===== src/rtl/level_accel_seq.sv =====
// -----------------------------------------------------------------------------
// level_accel_seq
//   Command sequencer for the byte-level I2C master that talks to the
//   bubble-level accelerometer. After reset it writes CFG_VAL to CFG_REG
//   (sensor active mode). It then reads X_H, X_L, Y_H, Y_L in a burst every
//   SAMPLE_PERIOD clocks and publishes signed 16-bit X/Y samples.
//   Any NACK on a written byte aborts the transaction with a STOP, raises the
//   sticky error flag and forces a full reconfiguration.
//
//   Optional feature macro: LEVEL_SEQ_RETRY_EN
//     When defined, a NACKed transaction is retried immediately, up to
//     MAX_RETRY times, before the error path is taken.
//
// Ports
//   clk            in   system clock
//   reset_i        in   synchronous, active-high reset
//   cmd_valid_o    out  command to the I2C master is valid
//   cmd_ready_i    in   I2C master accepts the command
//   cmd_op_o       out  0 START, 1 RESTART, 2 WRITE, 3 READ_ACK, 4 READ_NACK, 5 STOP
//   cmd_data_o     out  byte for WRITE, 0 for every other op
//   rsp_valid_i    in   one-cycle pulse: the accepted command completed
//   rsp_data_i     in   byte read (READ_* responses)
//   rsp_nack_i     in   slave NACKed (WRITE responses only)
//   sample_x_o     out  signed X sample {X_H, X_L}
//   sample_y_o     out  signed Y sample {Y_H, Y_L}
//   sample_valid_o out  one-cycle pulse: new X/Y pair
//   error_o        out  sticky bus-error flag, cleared by the next good sample
// -----------------------------------------------------------------------------
module level_accel_seq #(
  parameter logic [6:0]  DEV_ADDR      = 7'h1D,
  parameter logic [7:0]  CFG_REG       = 8'h2A,
  parameter logic [7:0]  CFG_VAL       = 8'h01,
  parameter logic [7:0]  DATA_REG      = 8'h01,
  parameter logic [23:0] SAMPLE_PERIOD = 24'd500000,
  parameter int          MAX_RETRY     = 2
) (
  input  logic        clk,
  input  logic        reset_i,
  output logic        cmd_valid_o,
  input  logic        cmd_ready_i,
  output logic [2:0]  cmd_op_o,
  output logic [7:0]  cmd_data_o,
  input  logic        rsp_valid_i,
  input  logic [7:0]  rsp_data_i,
  input  logic        rsp_nack_i,
  output logic [15:0] sample_x_o,
  output logic [15:0] sample_y_o,
  output logic        sample_valid_o,
  output logic        error_o
);

  typedef enum logic [3:0] {
    S_CFG_START, S_CFG_ADDR, S_CFG_REG, S_CFG_VAL, S_CFG_STOP,
    S_WAIT,
    S_RD_START, S_RD_ADDRW, S_RD_REG, S_RD_RESTART, S_RD_ADDRR,
    S_RD_BYTE, S_RD_STOP,
    S_ERR_STOP
  } state_e;

  localparam logic [2:0] OP_START     = 3'd0;
  localparam logic [2:0] OP_RESTART   = 3'd1;
  localparam logic [2:0] OP_WRITE     = 3'd2;
  localparam logic [2:0] OP_READ_ACK  = 3'd3;
  localparam logic [2:0] OP_READ_NACK = 3'd4;
  localparam logic [2:0] OP_STOP      = 3'd5;

  localparam int          RETRY_W   = (MAX_RETRY > 0) ? $clog2(MAX_RETRY + 1) : 1;
  localparam logic [23:0] WAIT_LOAD = SAMPLE_PERIOD - 24'd1;
`ifdef LEVEL_SEQ_RETRY_EN
  localparam logic [RETRY_W-1:0] MAX_R = RETRY_W'(MAX_RETRY);
`endif

  // busy_q is the CMD_WAIT sub-phase: command accepted, response pending.
  state_e              state_q, state_d;
  logic                busy_q, busy_d;
  logic [1:0]          idx_q, idx_d;
  logic [23:0]         cnt_q, cnt_d;
  logic [RETRY_W-1:0]  retry_q, retry_d;
  logic                need_cfg_q, need_cfg_d;   // next WAIT exit goes to config
  logic                txn_cfg_q, txn_cfg_d;     // current transaction is the config write
  logic [3:0][7:0]     hold_q, hold_d;           // [0]=X_H [1]=X_L [2]=Y_H [3]=Y_L
  logic                cmd_valid_q, cmd_valid_d;
  logic [2:0]          cmd_op_q, cmd_op_d;
  logic [7:0]          cmd_data_q, cmd_data_d;
  logic [15:0]         sample_x_q, sample_x_d;
  logic [15:0]         sample_y_q, sample_y_d;
  logic                sample_valid_q, sample_valid_d;
  logic                error_q, error_d;

  logic                burst_ok;   // read burst STOP completed cleanly
  logic                err_set;    // abort STOP completed, error path taken
  logic                retry_ok;

  function automatic logic is_write(input state_e s);
    return (s == S_CFG_ADDR) || (s == S_CFG_REG) || (s == S_CFG_VAL) ||
           (s == S_RD_ADDRW) || (s == S_RD_REG)  || (s == S_RD_ADDRR);
  endfunction

  // ---------------------------------------------------------------------------
  // State register
  // ---------------------------------------------------------------------------
  always_ff @(posedge clk) begin
    if (reset_i) begin
      state_q        <= S_CFG_START;
      busy_q         <= 1'b0;
      idx_q          <= 2'd0;
      cnt_q          <= 24'd0;
      retry_q        <= '0;
      need_cfg_q     <= 1'b0;
      txn_cfg_q      <= 1'b1;
      hold_q         <= '0;
      cmd_valid_q    <= 1'b0;
      cmd_op_q       <= 3'd0;
      cmd_data_q     <= 8'h00;
      sample_x_q     <= 16'h0000;
      sample_y_q     <= 16'h0000;
      sample_valid_q <= 1'b0;
      error_q        <= 1'b0;
    end else begin
      state_q        <= state_d;
      busy_q         <= busy_d;
      idx_q          <= idx_d;
      cnt_q          <= cnt_d;
      retry_q        <= retry_d;
      need_cfg_q     <= need_cfg_d;
      txn_cfg_q      <= txn_cfg_d;
      hold_q         <= hold_d;
      cmd_valid_q    <= cmd_valid_d;
      cmd_op_q       <= cmd_op_d;
      cmd_data_q     <= cmd_data_d;
      sample_x_q     <= sample_x_d;
      sample_y_q     <= sample_y_d;
      sample_valid_q <= sample_valid_d;
      error_q        <= error_d;
    end
  end

  // ---------------------------------------------------------------------------
  // Next-state logic
  // ---------------------------------------------------------------------------
  always_comb begin
    state_d    = state_q;
    busy_d     = busy_q;
    idx_d      = idx_q;
    cnt_d      = cnt_q;
    retry_d    = retry_q;
    need_cfg_d = need_cfg_q;
    txn_cfg_d  = txn_cfg_q;
    hold_d     = hold_q;
    burst_ok   = 1'b0;
    err_set    = 1'b0;
    retry_ok   = 1'b0;
`ifdef LEVEL_SEQ_RETRY_EN
    retry_ok   = (retry_q < MAX_R);
`endif

    if (state_q == S_WAIT) begin
      if (cnt_q == 24'd0) state_d = need_cfg_q ? S_CFG_START : S_RD_START;
      else                cnt_d   = cnt_q - 24'd1;
    end else if (!busy_q) begin
      // Key off the registered valid: it trails the state by one cycle
      // right after reset.
      if (cmd_valid_q && cmd_ready_i) busy_d = 1'b1;
    end else if (rsp_valid_i) begin
      busy_d = 1'b0;
      if (rsp_nack_i && is_write(state_q)) begin
        state_d = S_ERR_STOP;
      end else begin
        case (state_q)
          S_CFG_START:  state_d = S_CFG_ADDR;
          S_CFG_ADDR:   state_d = S_CFG_REG;
          S_CFG_REG:    state_d = S_CFG_VAL;
          S_CFG_VAL:    state_d = S_CFG_STOP;
          S_CFG_STOP: begin
            state_d    = S_WAIT;
            cnt_d      = WAIT_LOAD;
            need_cfg_d = 1'b0;
            retry_d    = '0;
          end
          S_RD_START:   state_d = S_RD_ADDRW;
          S_RD_ADDRW:   state_d = S_RD_REG;
          S_RD_REG:     state_d = S_RD_RESTART;
          S_RD_RESTART: state_d = S_RD_ADDRR;
          S_RD_ADDRR: begin
            state_d = S_RD_BYTE;
            idx_d   = 2'd0;
          end
          S_RD_BYTE: begin
            hold_d[idx_q] = rsp_data_i;
            if (idx_q == 2'd3) state_d = S_RD_STOP;
            else               idx_d   = idx_q + 2'd1;
          end
          S_RD_STOP: begin
            state_d  = S_WAIT;
            cnt_d    = WAIT_LOAD;
            retry_d  = '0;
            burst_ok = 1'b1;
          end
          S_ERR_STOP: begin
            if (retry_ok) begin
              retry_d = retry_q + RETRY_W'(1);
              state_d = txn_cfg_q ? S_CFG_START : S_RD_START;
            end else begin
              // A fresh reconfiguration gets a full retry budget again.
              state_d    = S_WAIT;
              cnt_d      = WAIT_LOAD;
              need_cfg_d = 1'b1;
              retry_d    = '0;
              err_set    = 1'b1;
            end
          end
          default: ;
        endcase
      end
    end

    if (state_d == S_CFG_START)     txn_cfg_d = 1'b1;
    else if (state_d == S_RD_START) txn_cfg_d = 1'b0;
  end

  // ---------------------------------------------------------------------------
  // Output logic: command and sample outputs are registered, computed from
  // the state being entered so they line up with state_q.
  // ---------------------------------------------------------------------------
  always_comb begin
    cmd_valid_d    = 1'b0;
    cmd_op_d       = OP_START;
    cmd_data_d     = 8'h00;
    sample_x_d     = sample_x_q;
    sample_y_d     = sample_y_q;
    sample_valid_d = 1'b0;
    error_d        = error_q;

    if (state_d != S_WAIT && !busy_d) begin
      cmd_valid_d = 1'b1;
      case (state_d)
        S_CFG_START, S_RD_START: cmd_op_d = OP_START;
        S_RD_RESTART:            cmd_op_d = OP_RESTART;
        S_CFG_ADDR, S_RD_ADDRW: begin
          cmd_op_d   = OP_WRITE;
          cmd_data_d = {DEV_ADDR, 1'b0};
        end
        S_RD_ADDRR: begin
          cmd_op_d   = OP_WRITE;
          cmd_data_d = {DEV_ADDR, 1'b1};
        end
        S_CFG_REG: begin
          cmd_op_d   = OP_WRITE;
          cmd_data_d = CFG_REG;
        end
        S_CFG_VAL: begin
          cmd_op_d   = OP_WRITE;
          cmd_data_d = CFG_VAL;
        end
        S_RD_REG: begin
          cmd_op_d   = OP_WRITE;
          cmd_data_d = DATA_REG;
        end
        S_RD_BYTE: cmd_op_d = (idx_d == 2'd3) ? OP_READ_NACK : OP_READ_ACK;
        S_CFG_STOP, S_RD_STOP, S_ERR_STOP: cmd_op_d = OP_STOP;
        default: cmd_valid_d = 1'b0;
      endcase
    end

    // Samples only move on a clean burst, so partial bytes never leak out.
    if (burst_ok) begin
      sample_x_d     = {hold_q[0], hold_q[1]};
      sample_y_d     = {hold_q[2], hold_q[3]};
      sample_valid_d = 1'b1;
      error_d        = 1'b0;
    end
    if (err_set) error_d = 1'b1;
  end

  assign cmd_valid_o    = cmd_valid_q;
  assign cmd_op_o       = cmd_op_q;
  assign cmd_data_o     = cmd_data_q;
  assign sample_x_o     = sample_x_q;
  assign sample_y_o     = sample_y_q;
  assign sample_valid_o = sample_valid_q;
  assign error_o        = error_q;

endmodule


===== config.mk =====
export PLATFORM = ihp-sg13g2
export DESIGN_NAME = level_accel_seq
export DESIGN_NICKNAME = d
export VERILOG_FILES = /design/src/rtl/level_accel_seq.sv
export SDC_FILE = /design/constraint.sdc
export NUM_CORES = 1
export LEC_CHECK = 0
export BUFFER_PORTS_ARGS = -buffer_cell sg13g2_buf_4
export CAP_MARGIN = 20
export CORE_UTILIZATION = 40
export CTS_CLUSTER_SIZE = 5
export DETAILED_ROUTE_END_ITERATION = 6
export PLACE_DENSITY = 0.65
export SYNTH_ARGS = -nofsm -noshare
export SYNTH_HDL_FRONTEND = slang
export SYNTH_SLANG_ARGS = --single-unit
export TNS_END_PERCENT = 10

===== constraint.sdc =====
create_clock -name clk -period 3.6 [get_ports clk]
set_input_delay 0.36 -clock clk [delete_from_list [all_inputs] [get_ports clk]]
set_output_delay 0.36 -clock clk [all_outputs]
set_load 0.01 [all_outputs]

==> flow_summary.yaml, run 1 <==
floorplan:
  pin_count: 59
  n_tap_cell: 0
  design.core.area_um2: 24400
  die_width_um: 193.1
  die_h_um: 193.1
  initial_utilization_pct: 40.95
  row_count: 41
  fp.dieArea_um2: 37270
grt:
  use_metal4_pct: 0.3596
  grt_busiest_layer: "Metal2"
  overflow: 0
  grt.metal2_usage_pct: 17.11
  grt_start_max_net_pins: 17
  grt_pass1_wl_um: 29190
  grt_use_metal3_pct: 10.52
  antenna_found_initial: 0
  grt_pass1_vias: 4658
  grt_usage_pct: 6.819
sta:
  period_needed_ns: 2.248
  slew-limit-headroom_pct: 79.00
  finalSetupViolCount: 0
  tightest_slew_ns: 0.5264
  period_share_pct: 62.45
  drv_fanout: 1
  finalClockSkew_ns: 0.01445
  fmax_mhz: 444.8
  finalHoldViolCount: 0
  setup_tns_ns: 0
  slew_violations: 0
  rsz0062_at_grt: "no"
clock_tree:
  clock_latency_ns: 0.31
  cts-hold-fix-buffers: 0
  path_clk_slew_ns: 0.03
  postCtsSetupBuffers: 0
  clockBufferDepth: 2
  clock_sinks: 105
  cts_tree: "built"
  h-tree-depth: 4
  cts_buffers: 17
  cts_root_buf: "buf_8"
  postCtsResizedCells: 0
drt:
  wl_metal3_um: 7954
  route.detailed.drc: 0
  drt_iter0_markers: 210
  drt-metal2-wl_um: 9538
  vias: 4678
  dr_wl_metal4_um: 847
  dr.pass1.iters: 4
  viasPerCell: 5.797
  drt-total-wl_um: 18340
  avgRoutedWirePerCell_um: 22.73
  drtAntennaViolNets: 0
hold_path:
  hold_class: "in2reg"
  hold_start: "reset_i"
setup_path:
  critPathCaptureType: "flop"
  setup.worst_path.class: "reg2reg"
  cp.arrival_ns: 2.42
  cp.required_ns: 3.77
  startpoint_type: "flop"
  crit_start: "state_q[0]"
  path_max_fanout: 8
  rr_startpoint: "state_q[0]"
synthesis:
  ys_dominant_reg_cell: "dfrbpq_1"
  synth_top_area_cell: "dfrbpq_1"
  synth_seq_cells: 105
  synth_area_leaders: "dfrbpq_1 (51%), nand2_1 (12%), a21oi_1 (8.2%), buf_1 (2.8%), o21ai_1 (2.7%)"
  synth_area_um2: 9992
  yosysWarnings: 1
  ys_types: 38
  syn_inst: 639
  ys_top_cells_by_count: "nand2_1 (162), dfrbpq_1 (105), a21oi_1 (90)"
  avgSynthCellArea_um2: 15.64
  ys_seq_area_share_pct: 51.48
  yosysMostFrequentCell: "nand2_1"
  synth_top_area_share_pct: 51.48
placed_design:
  port_buffers: 55
  dp_cells: 783
  hpwl_um: 14330
  gp_congestion: 0.4785
finish:
  drive_gt1_share_pct: 10.53
  layout.nets: 815
  n_antenna_cell: 0
  nFillCells: 1422
  area_growth_pct: 20.48
  final_cells: 807
run_status:
  status: "complete, but fails checks"
  violations: "max-fanout violations"
power:
  power_density_nw_per_um2: 222.5
  leakage_nw: 830.6
  ir_drop_uv: 2186
job:
  maxCapViolCount: 0
routing by layer:
| metal | vias up | part of all wire, % |
|---|---|---|
| Metal5 | - | 0 |
| Metal4 | 0 | 4.6 |
| Metal3 | 136 | 43 |
| Metal2 | 2075 | 52 |
| Metal1 | 2467 | - |
layout make-up:
type / count / area, um^2 / area share [%]
clock buffers: 17 / 749.3 / 6.225
clock inverters: 7 / 38.10 / 0.3165
inverters: 16 / 87.09 / 0.7234
multi-input cells: 455 / 4119 / 34.21
flip-flops and latches: 105 / 5144 / 42.73
tie cells: 108 / 783.8 / 6.511
repair buffers: 99 / 1118 / 9.284
worst max-delay path, stage by stage, from the launching register on:
cell      delay (ns)
dfrbpq_1        0.22
buf_1           0.18
nand2b_1        0.12
and4_1          0.19
a22oi_1         0.16
a221oi_1        0.48
buf_1           0.22
buf_1           0.15
buf_1           0.14
nand3_1         0.10
a221oi_1        0.15
stage by stage:
step	util, %	setup WS (ns)	hold WS (ns)	power, mW	instance area (um^2)
2_1_floorplan	-	2.048	0.2466	1.662	10760
3_3_place_gp	46.11	1.369	0.2698	1.680	11250
3_5_place_dp	46.11	1.273	0.2616	1.682	11250
4_1_cts	49.34	1.369	0.2311	2.701	12040
5_1_grt	49.34	1.176	0.2303	2.754	12040
6_report	49.34	1.352	0.2460	2.679	12040
layout by cell type, fill, tap and decap left out, drive strengths merged:
master / count
a21o: 10
a21oi: 92
a221oi: 7
a22oi: 5
and2: 11
and3: 16
and4: 1
buf: 116
dfrbpq: 105
inv: 23
mux2: 2
nand2: 163
nand2b: 13
nand3: 12
nand3b: 4
nand4: 15
nor2: 28
nor2b: 7
nor3: 15
nor4: 11
o21ai: 30
or2: 6
or3: 3
or4: 3
tiehi: 105
tielo: 3
xnor2: 1
worst paths after layout:
path	to	slack, ns	cells after the start
worst max-delay path	cnt_q[8]	1.35	10
worst min-delay path	busy_q	0.25	2
worst max register to register	cnt_q[8]	1.35	10
worst min register to register	cnt_q[23]	0.27	2
logic make-up after synthesis:
kind of cell | Yosys count | share of synthesized area, %
AND/OR/NAND/NOR | 308 | 26.69
multiplexers | 2 | 0.3632
flip-flops | 105 | 51.48
XOR/XNOR | 1 | 0.1453
buffers and inverters | 77 | 7.155
other | 2 | 0.1453
AO/OA/AOI/OAI | 144 | 14.02
state kept, by name (all words and copies together) (netlist names), 2 cells and up:
register    flops
cmd_data_o      3
sample_y_o     16
hold_q         32
idx_q           2
state_q         4
cnt_q          24
sample_x_o     16
cmd_op_o        3
power by group:
group / internal [mW] / switching (mW) / total [mW]
combinational: 0.0250 / 0.0564 / 0.0815
clock: 0.671 / 0.338 / 1.01
sequential: 1.59 / 0.00243 / 1.59
total: 2.28 / 0.397 / 2.68
Power figures use the tool's default switching activity.
==> run 2, diff against run 1 <==
==> constraint.sdc (replaced) <==
create_clock -name clk -period 2.25 [get_ports clk]
set_input_delay 0.225 -clock clk [delete_from_list [all_inputs] [get_ports clk]]
set_output_delay 0.225 -clock clk [all_outputs]
set_load 0.01 [all_outputs]
==> flow_summary.yaml, run 2 (synthesized netlist as in run 1, its figures left out) <==
finish:
  final_area_um2: 12100
  layout.nets: 823
  drive_gt1_share_pct: 10.80
  area_growth_pct: 21.12
  final_cell_mix: "nand2_1 (162), dfrbpq_1 (105), tiehi (105)"
  top_regs: "hold_q x32, cnt_q x24"
  final_common_cell: "nand2_1"
  largest_reg_flops: 32
  largest_register: "hold_q"
  n_antenna_cell: 0
clock_tree:
  cts_buffers: 17
  postCtsSetupBuffers: 0
  clockBufferDepth: 2
  clock_sinks: 105
  path_clk_slew_ns: 0.03
  cts_tree: "built"
  h-tree-depth: 4
  cts-hold-fix-buffers: 0
  clock_latency_ns: 0.31
  postCtsResizedCells: 0
  cts_root_buf: "buf_8"
sta:
  rsz0062_at_grt: "no"
  setup_tns_ns: 0
  drv_fanout: 1
  period_share_pct: 86.81
  finalHoldViolCount: 0
  hold_slack_ns: 0.1063
  fmax_mhz: 512.0
  period_needed_ns: 1.953
  tightest_slew_ns: 0.4526
  finalSetupViolCount: 0
  slew-limit-headroom_pct: 81.95
  slew_violations: 0
  finalClockSkew_ns: 0.02538
drt:
  drt-metal2-wl_um: 9611
  viasPerCell: 5.617
  dr_wl_metal4_um: 269
  route.detailed.drc: 0
  vias: 4578
  highest_layer: "Metal4"
  drt-total-wl_um: 17840
  avgRoutedWirePerCell_um: 21.89
  drtAntennaViolNets: 0
  drt_iter0_markers: 238
  wl_metal3_um: 7961
  dr.pass1.iters: 4
setup_path:
  critPathCaptureType: "flop"
  startpoint_type: "flop"
  crit_path_frequent_cell: "buf_1"
  crit_chain: "buf_1, nand2b_1, and4_1, a22oi_1, a221oi_1, buf_1, buf_1, a21oi_1, nor3_1"
  crit_start: "state_q[0]"
  path_max_fanout: 7
  path_buf_inv: 3
  rr_startpoint: "state_q[0]"
  setup.worst_path.class: "reg2reg"
  cp.required_ns: 2.41
  cp_slowest_cell: "a221oi_1"
  cp.arrival_ns: 2.11
  cpPeakStageDelay_ns: 0.43
  cp_top_family: "compound AO/OA/AOI/OAI gates"
hold_path:
  hold_class: "in2reg"
  hold_start: "reset_i"
power:
  total_power_mw: 4.288
  ir_drop_uv: 12900
  leakage_nw: 828.2
  power_density_nw_per_um2: 354.3
floorplan:
  die_width_um: 193.1
  die_h_um: 193.1
  fp.dieArea_um2: 37270
  pin_count: 59
  row_count: 41
  n_tap_cell: 0
  design.core.area_um2: 24400
  initial_utilization_pct: 40.95
job:
  maxCapViolCount: 0
grt:
  overflow: 0
  grt_pass1_wl_um: 29010
  antenna_found_initial: 0
  grt_usage_pct: 6.660
  grt_pass1_vias: 4651
  grt_start_max_net_pins: 17
placed_design:
  placed_cell_area_um2: 11310
  gp_congestion: 0.4789
  hpwl_um: 13900
  port_buffers: 55
run_status:
  violations: "max-fanout violations"
  status: "complete, but fails checks"
run 2: power by group:
| part | internal (mW) | switching (mW) |
|---|---|---|
| Combinational | 0.0419 | 0.0901 |
| Sequential | 2.54 | 0.00382 |
| Clock | 1.07 | 0.541 |
| Total | 3.65 | 0.635 |
run 2: layout make-up:
type	instances	area [um^2]
fill	1417	12300
sequential	105	5144
multi-input combinational	455	4119
timing repair buffer	107	1181
tie	108	783.8
clock buffer	17	749.3
inverter	16	87.09
clock inverter	7	38.10
run 2: routing by layer:
layer	track usage (%)	vias to the layer above
Metal2	16.96	2027
Metal4	0	0
Metal3	10.35	69
Metal1	-	2482
Metal5	0	-
run 2: worst paths after layout:
check,depth (start not counted),endpoint,slack (ns)
worst min-delay path,2,state_q[0],0.11
worst max-delay path,9,cnt_q[1],0.30
worst max register to register,9,cnt_q[1],0.30
worst min register to register,2,cnt_q[23],0.28
run 2: through the flow:
step                      util (%)  setup slack, ns  std cells
after global placement       46.37           0.3762        791
after global routing         49.60          0.04129        815
after detailed placement     46.37           0.3069        791
after CTS                    49.60           0.3061        815
after floorplan                  -           0.7954        745
final                        49.60           0.2968        815
==> run 3, diff against run 2 <==
--- a/config.mk
+++ b/config.mk
@@ -5,12 +5,13 @@
 export SDC_FILE = /design/constraint.sdc
 export NUM_CORES = 1
 export LEC_CHECK = 0
+export ABC_AREA = 1
 export BUFFER_PORTS_ARGS = -buffer_cell sg13g2_buf_4
 export CAP_MARGIN = 20
 export CORE_UTILIZATION = 40
 export CTS_CLUSTER_SIZE = 5
 export DETAILED_ROUTE_END_ITERATION = 6
-export PLACE_DENSITY = 0.65
+export PLACE_DENSITY = 0.66
 export SYNTH_ARGS = -nofsm -noshare
 export SYNTH_HDL_FRONTEND = slang
 export SYNTH_SLANG_ARGS = --single-unit
==> flow_summary.yaml, run 3 <==
run_status:
  status: "complete, but fails checks"
  violations: "max-fanout violations"
sta:
  finalSetupViolCount: 0
  drv_fanout: 1
  finalClockSkew_ns: 0.01132
  fmax_mhz: 502.1
  slew-limit-headroom_pct: 85.03
  rsz0062_at_grt: "no"
  setup_tns_ns: 0
  period_needed_ns: 1.992
  period_share_pct: 88.53
  finalHoldViolCount: 0
  tightest_slew_ns: 0.3752
  slew_violations: 0
setup_path:
  regToRegSetupSlack_ns: 0.26
  path_max_fanout: 8
  reg2regPathDepth: 15
  startpoint_type: "flop"
  reg2reg_to: "cnt_q[5]"
  critPathCaptureType: "flop"
  cp.required_ns: 2.41
  cp.arrival_ns: 2.15
  setup.worst_path.class: "reg2reg"
  rr_startpoint: "state_q[0]"
synthesis:
  synthSimpleGateAreaFrac_pct: 17.43
  synth_area_um2: 9036
  synth_seq_cells: 105
  synth_comb_area_leader: "simple AND/OR/NAND/NOR gates"
  synth_xor_area_share_pct: 0.4819
  synth_top_area_share_pct: 56.93
  ys_top_cells_by_count: "dfrbpq_1 (105), o21ai_1 (95), inv_1 (84)"
  ys_dominant_reg_cell: "dfrbpq_1"
  yosysWarnings: 1
  ys_types: 32
  synth_compound_area_share_pct: 16.36
  avgSynthCellArea_um2: 15.58
  yosysMostFrequentCell: "dfrbpq_1"
  syn_inst: 580
  synth_area_leaders: "dfrbpq_1 (57%), o21ai_1 (9.5%), a21oi_1 (6.3%), nand2_1 (6.3%), inv_1 (5.1%)"
  synth_top_area_cell: "dfrbpq_1"
  ys_seq_area_share_pct: 56.93
  synthMuxAreaShare_pct: 0
finish:
  largest_register: "hold_q"
  n_antenna_cell: 0
  area_growth_pct: 25.66
  layout.nets: 775
  utilization_pct: 51.43
  drive_gt1_share_pct: 13.17
  largest_reg_flops: 32
  final_cells: 767
  top_regs: "hold_q x32, cnt_q x24"
  final_cell_mix: "dfrbpq_1 (105), tiehi (105), o21ai_1 (95)"
clock_tree:
  cts_root_buf: "buf_8"
  cts_tree: "built"
  clock_sinks: 105
  cts-hold-fix-buffers: 0
  postCtsSetupBuffers: 0
  clockBufferDepth: 2
  clock_latency_ns: 0.30
  h-tree-depth: 4
  path_clk_slew_ns: 0.03
  postCtsResizedCells: 0
  cts_buffers: 17
placed_design:
  port_buffers: 55
  gp_congestion: 0.4997
  hpwl_um: 12510
  dp_cells: 743
drt:
  viasPerCell: 5.243
  drt_iter0_markers: 180
  dr_wl_metal4_um: 190
  drtAntennaViolNets: 0
  vias: 4021
  wl_metal3_um: 7359
  drt-metal2-wl_um: 8368
  avgRoutedWirePerCell_um: 20.76
  drt-total-wl_um: 15920
  route.detailed.drc: 0
  dr.pass1.iters: 4
hold_path:
  holdPathStages: 3
  hold_start: "rsp_data_i[4]"
  whs_endpoint: "hold_q[28]"
  hold_class: "in2reg"
grt:
  grt_usage_pct: 6.532
  antenna_found_initial: 0
  grt_start_max_net_pins: 17
  grt_pass1_vias: 4250
  grt_pass1_wl_um: 25800
  overflow: 0
power:
  leakage_nw: 731.8
  ir_drop_uv: 6935
  total_power_mw: 4.383
  power_density_nw_per_um2: 386.0
floorplan:
  design.core.area_um2: 22080
  die_width_um: 185.3
  row_count: 39
  initial_utilization_pct: 40.93
  fp.dieArea_um2: 34330
  die_h_um: 185.3
  n_tap_cell: 0
  pin_count: 59
job:
  maxCapViolCount: 0
==> run 3: per-layer routing <==
metal / vias up / global-route usage (%) / share of wire (%)
Metal2: 1760 / 15.78 / 53
Metal5: - / 0 / 0.013
Metal4: 2 / 0.03929 / 1.2
Metal1: 2201 / - / -
Metal3: 58 / 10.79 / 46
==> run 3: kinds of logic (layout without fill, tap and decap cells) <==
kind of cell,after synthesis,in the layout
flip-flops,105,105
XOR/XNOR,3,3
other,2,108
AND/OR/NAND/NOR,187,187
buffers and inverters,121,202
AO/OA/AOI/OAI,162,162
==> run 3: how the worst max path moves through the flow <==
stage / start / endpoint / slack, ns / depth (start not counted)
2_1_floorplan: state_q[2] / cmd_op_o[0] / 0.76 / 13
3_3_place_gp: rsp_valid_i / cnt_q[13] / 0.38 / 14
3_5_place_dp: rsp_valid_i / cnt_q[5] / 0.26 / 14
4_1_cts: state_q[0] / cnt_q[22] / 0.30 / 15
5_1_grt: state_q[0] / cnt_q[19] / 0.04 / 15
6_report: state_q[0] / cnt_q[5] / 0.26 / 15
==> run 3: metrics by stage <==
stage	hold WS (ns)	setup WS, ns	instance area, um^2
3_3_place_gp	0.2760	0.3836	10570
3_5_place_dp	0.2729	0.2642	10570
5_1_grt	0.1178	0.03990	11350
2_1_floorplan	0.2571	0.7569	9805
4_1_cts	0.1380	0.2981	11350
6_report	0.1524	0.2582	11350
==> run 3: worst max-delay path, stage by stage, from the launching register on <==
cell and delay [ns]:
dfrbpq_1 0.25, inv_2 0.11, nand2_1 0.07, nand3_1 0.08, nand2_1 0.06, o21ai_1 0.15, a21oi_1 0.21, inv_1 0.08
nor3_2 0.15, nand2_2 0.07, buf_1 0.15, nor2_1 0.13, inv_1 0.07, nor2_1 0.15, nand2_1 0.08, o21ai_1 0.05
==> run 3: area by class of cell <==
class                   count  area, um^2
multi-input cells         352        3097
inverters                  89       497.1
flip-flops and latches    105        5144
fillers                  1272       10720
clock buffers              17       749.3
tie cells                 108       783.8
clock inverters             7       38.10
repair buffers             89        1045
==> run 3: where the power goes <==
group | internal, mW | total (mW) | switching (mW)
registers | 2.55 | 2.56 | 0.00984
clock network | 1.07 | 1.60 | 0.529
logic | 0.0696 | 0.218 | 0.148
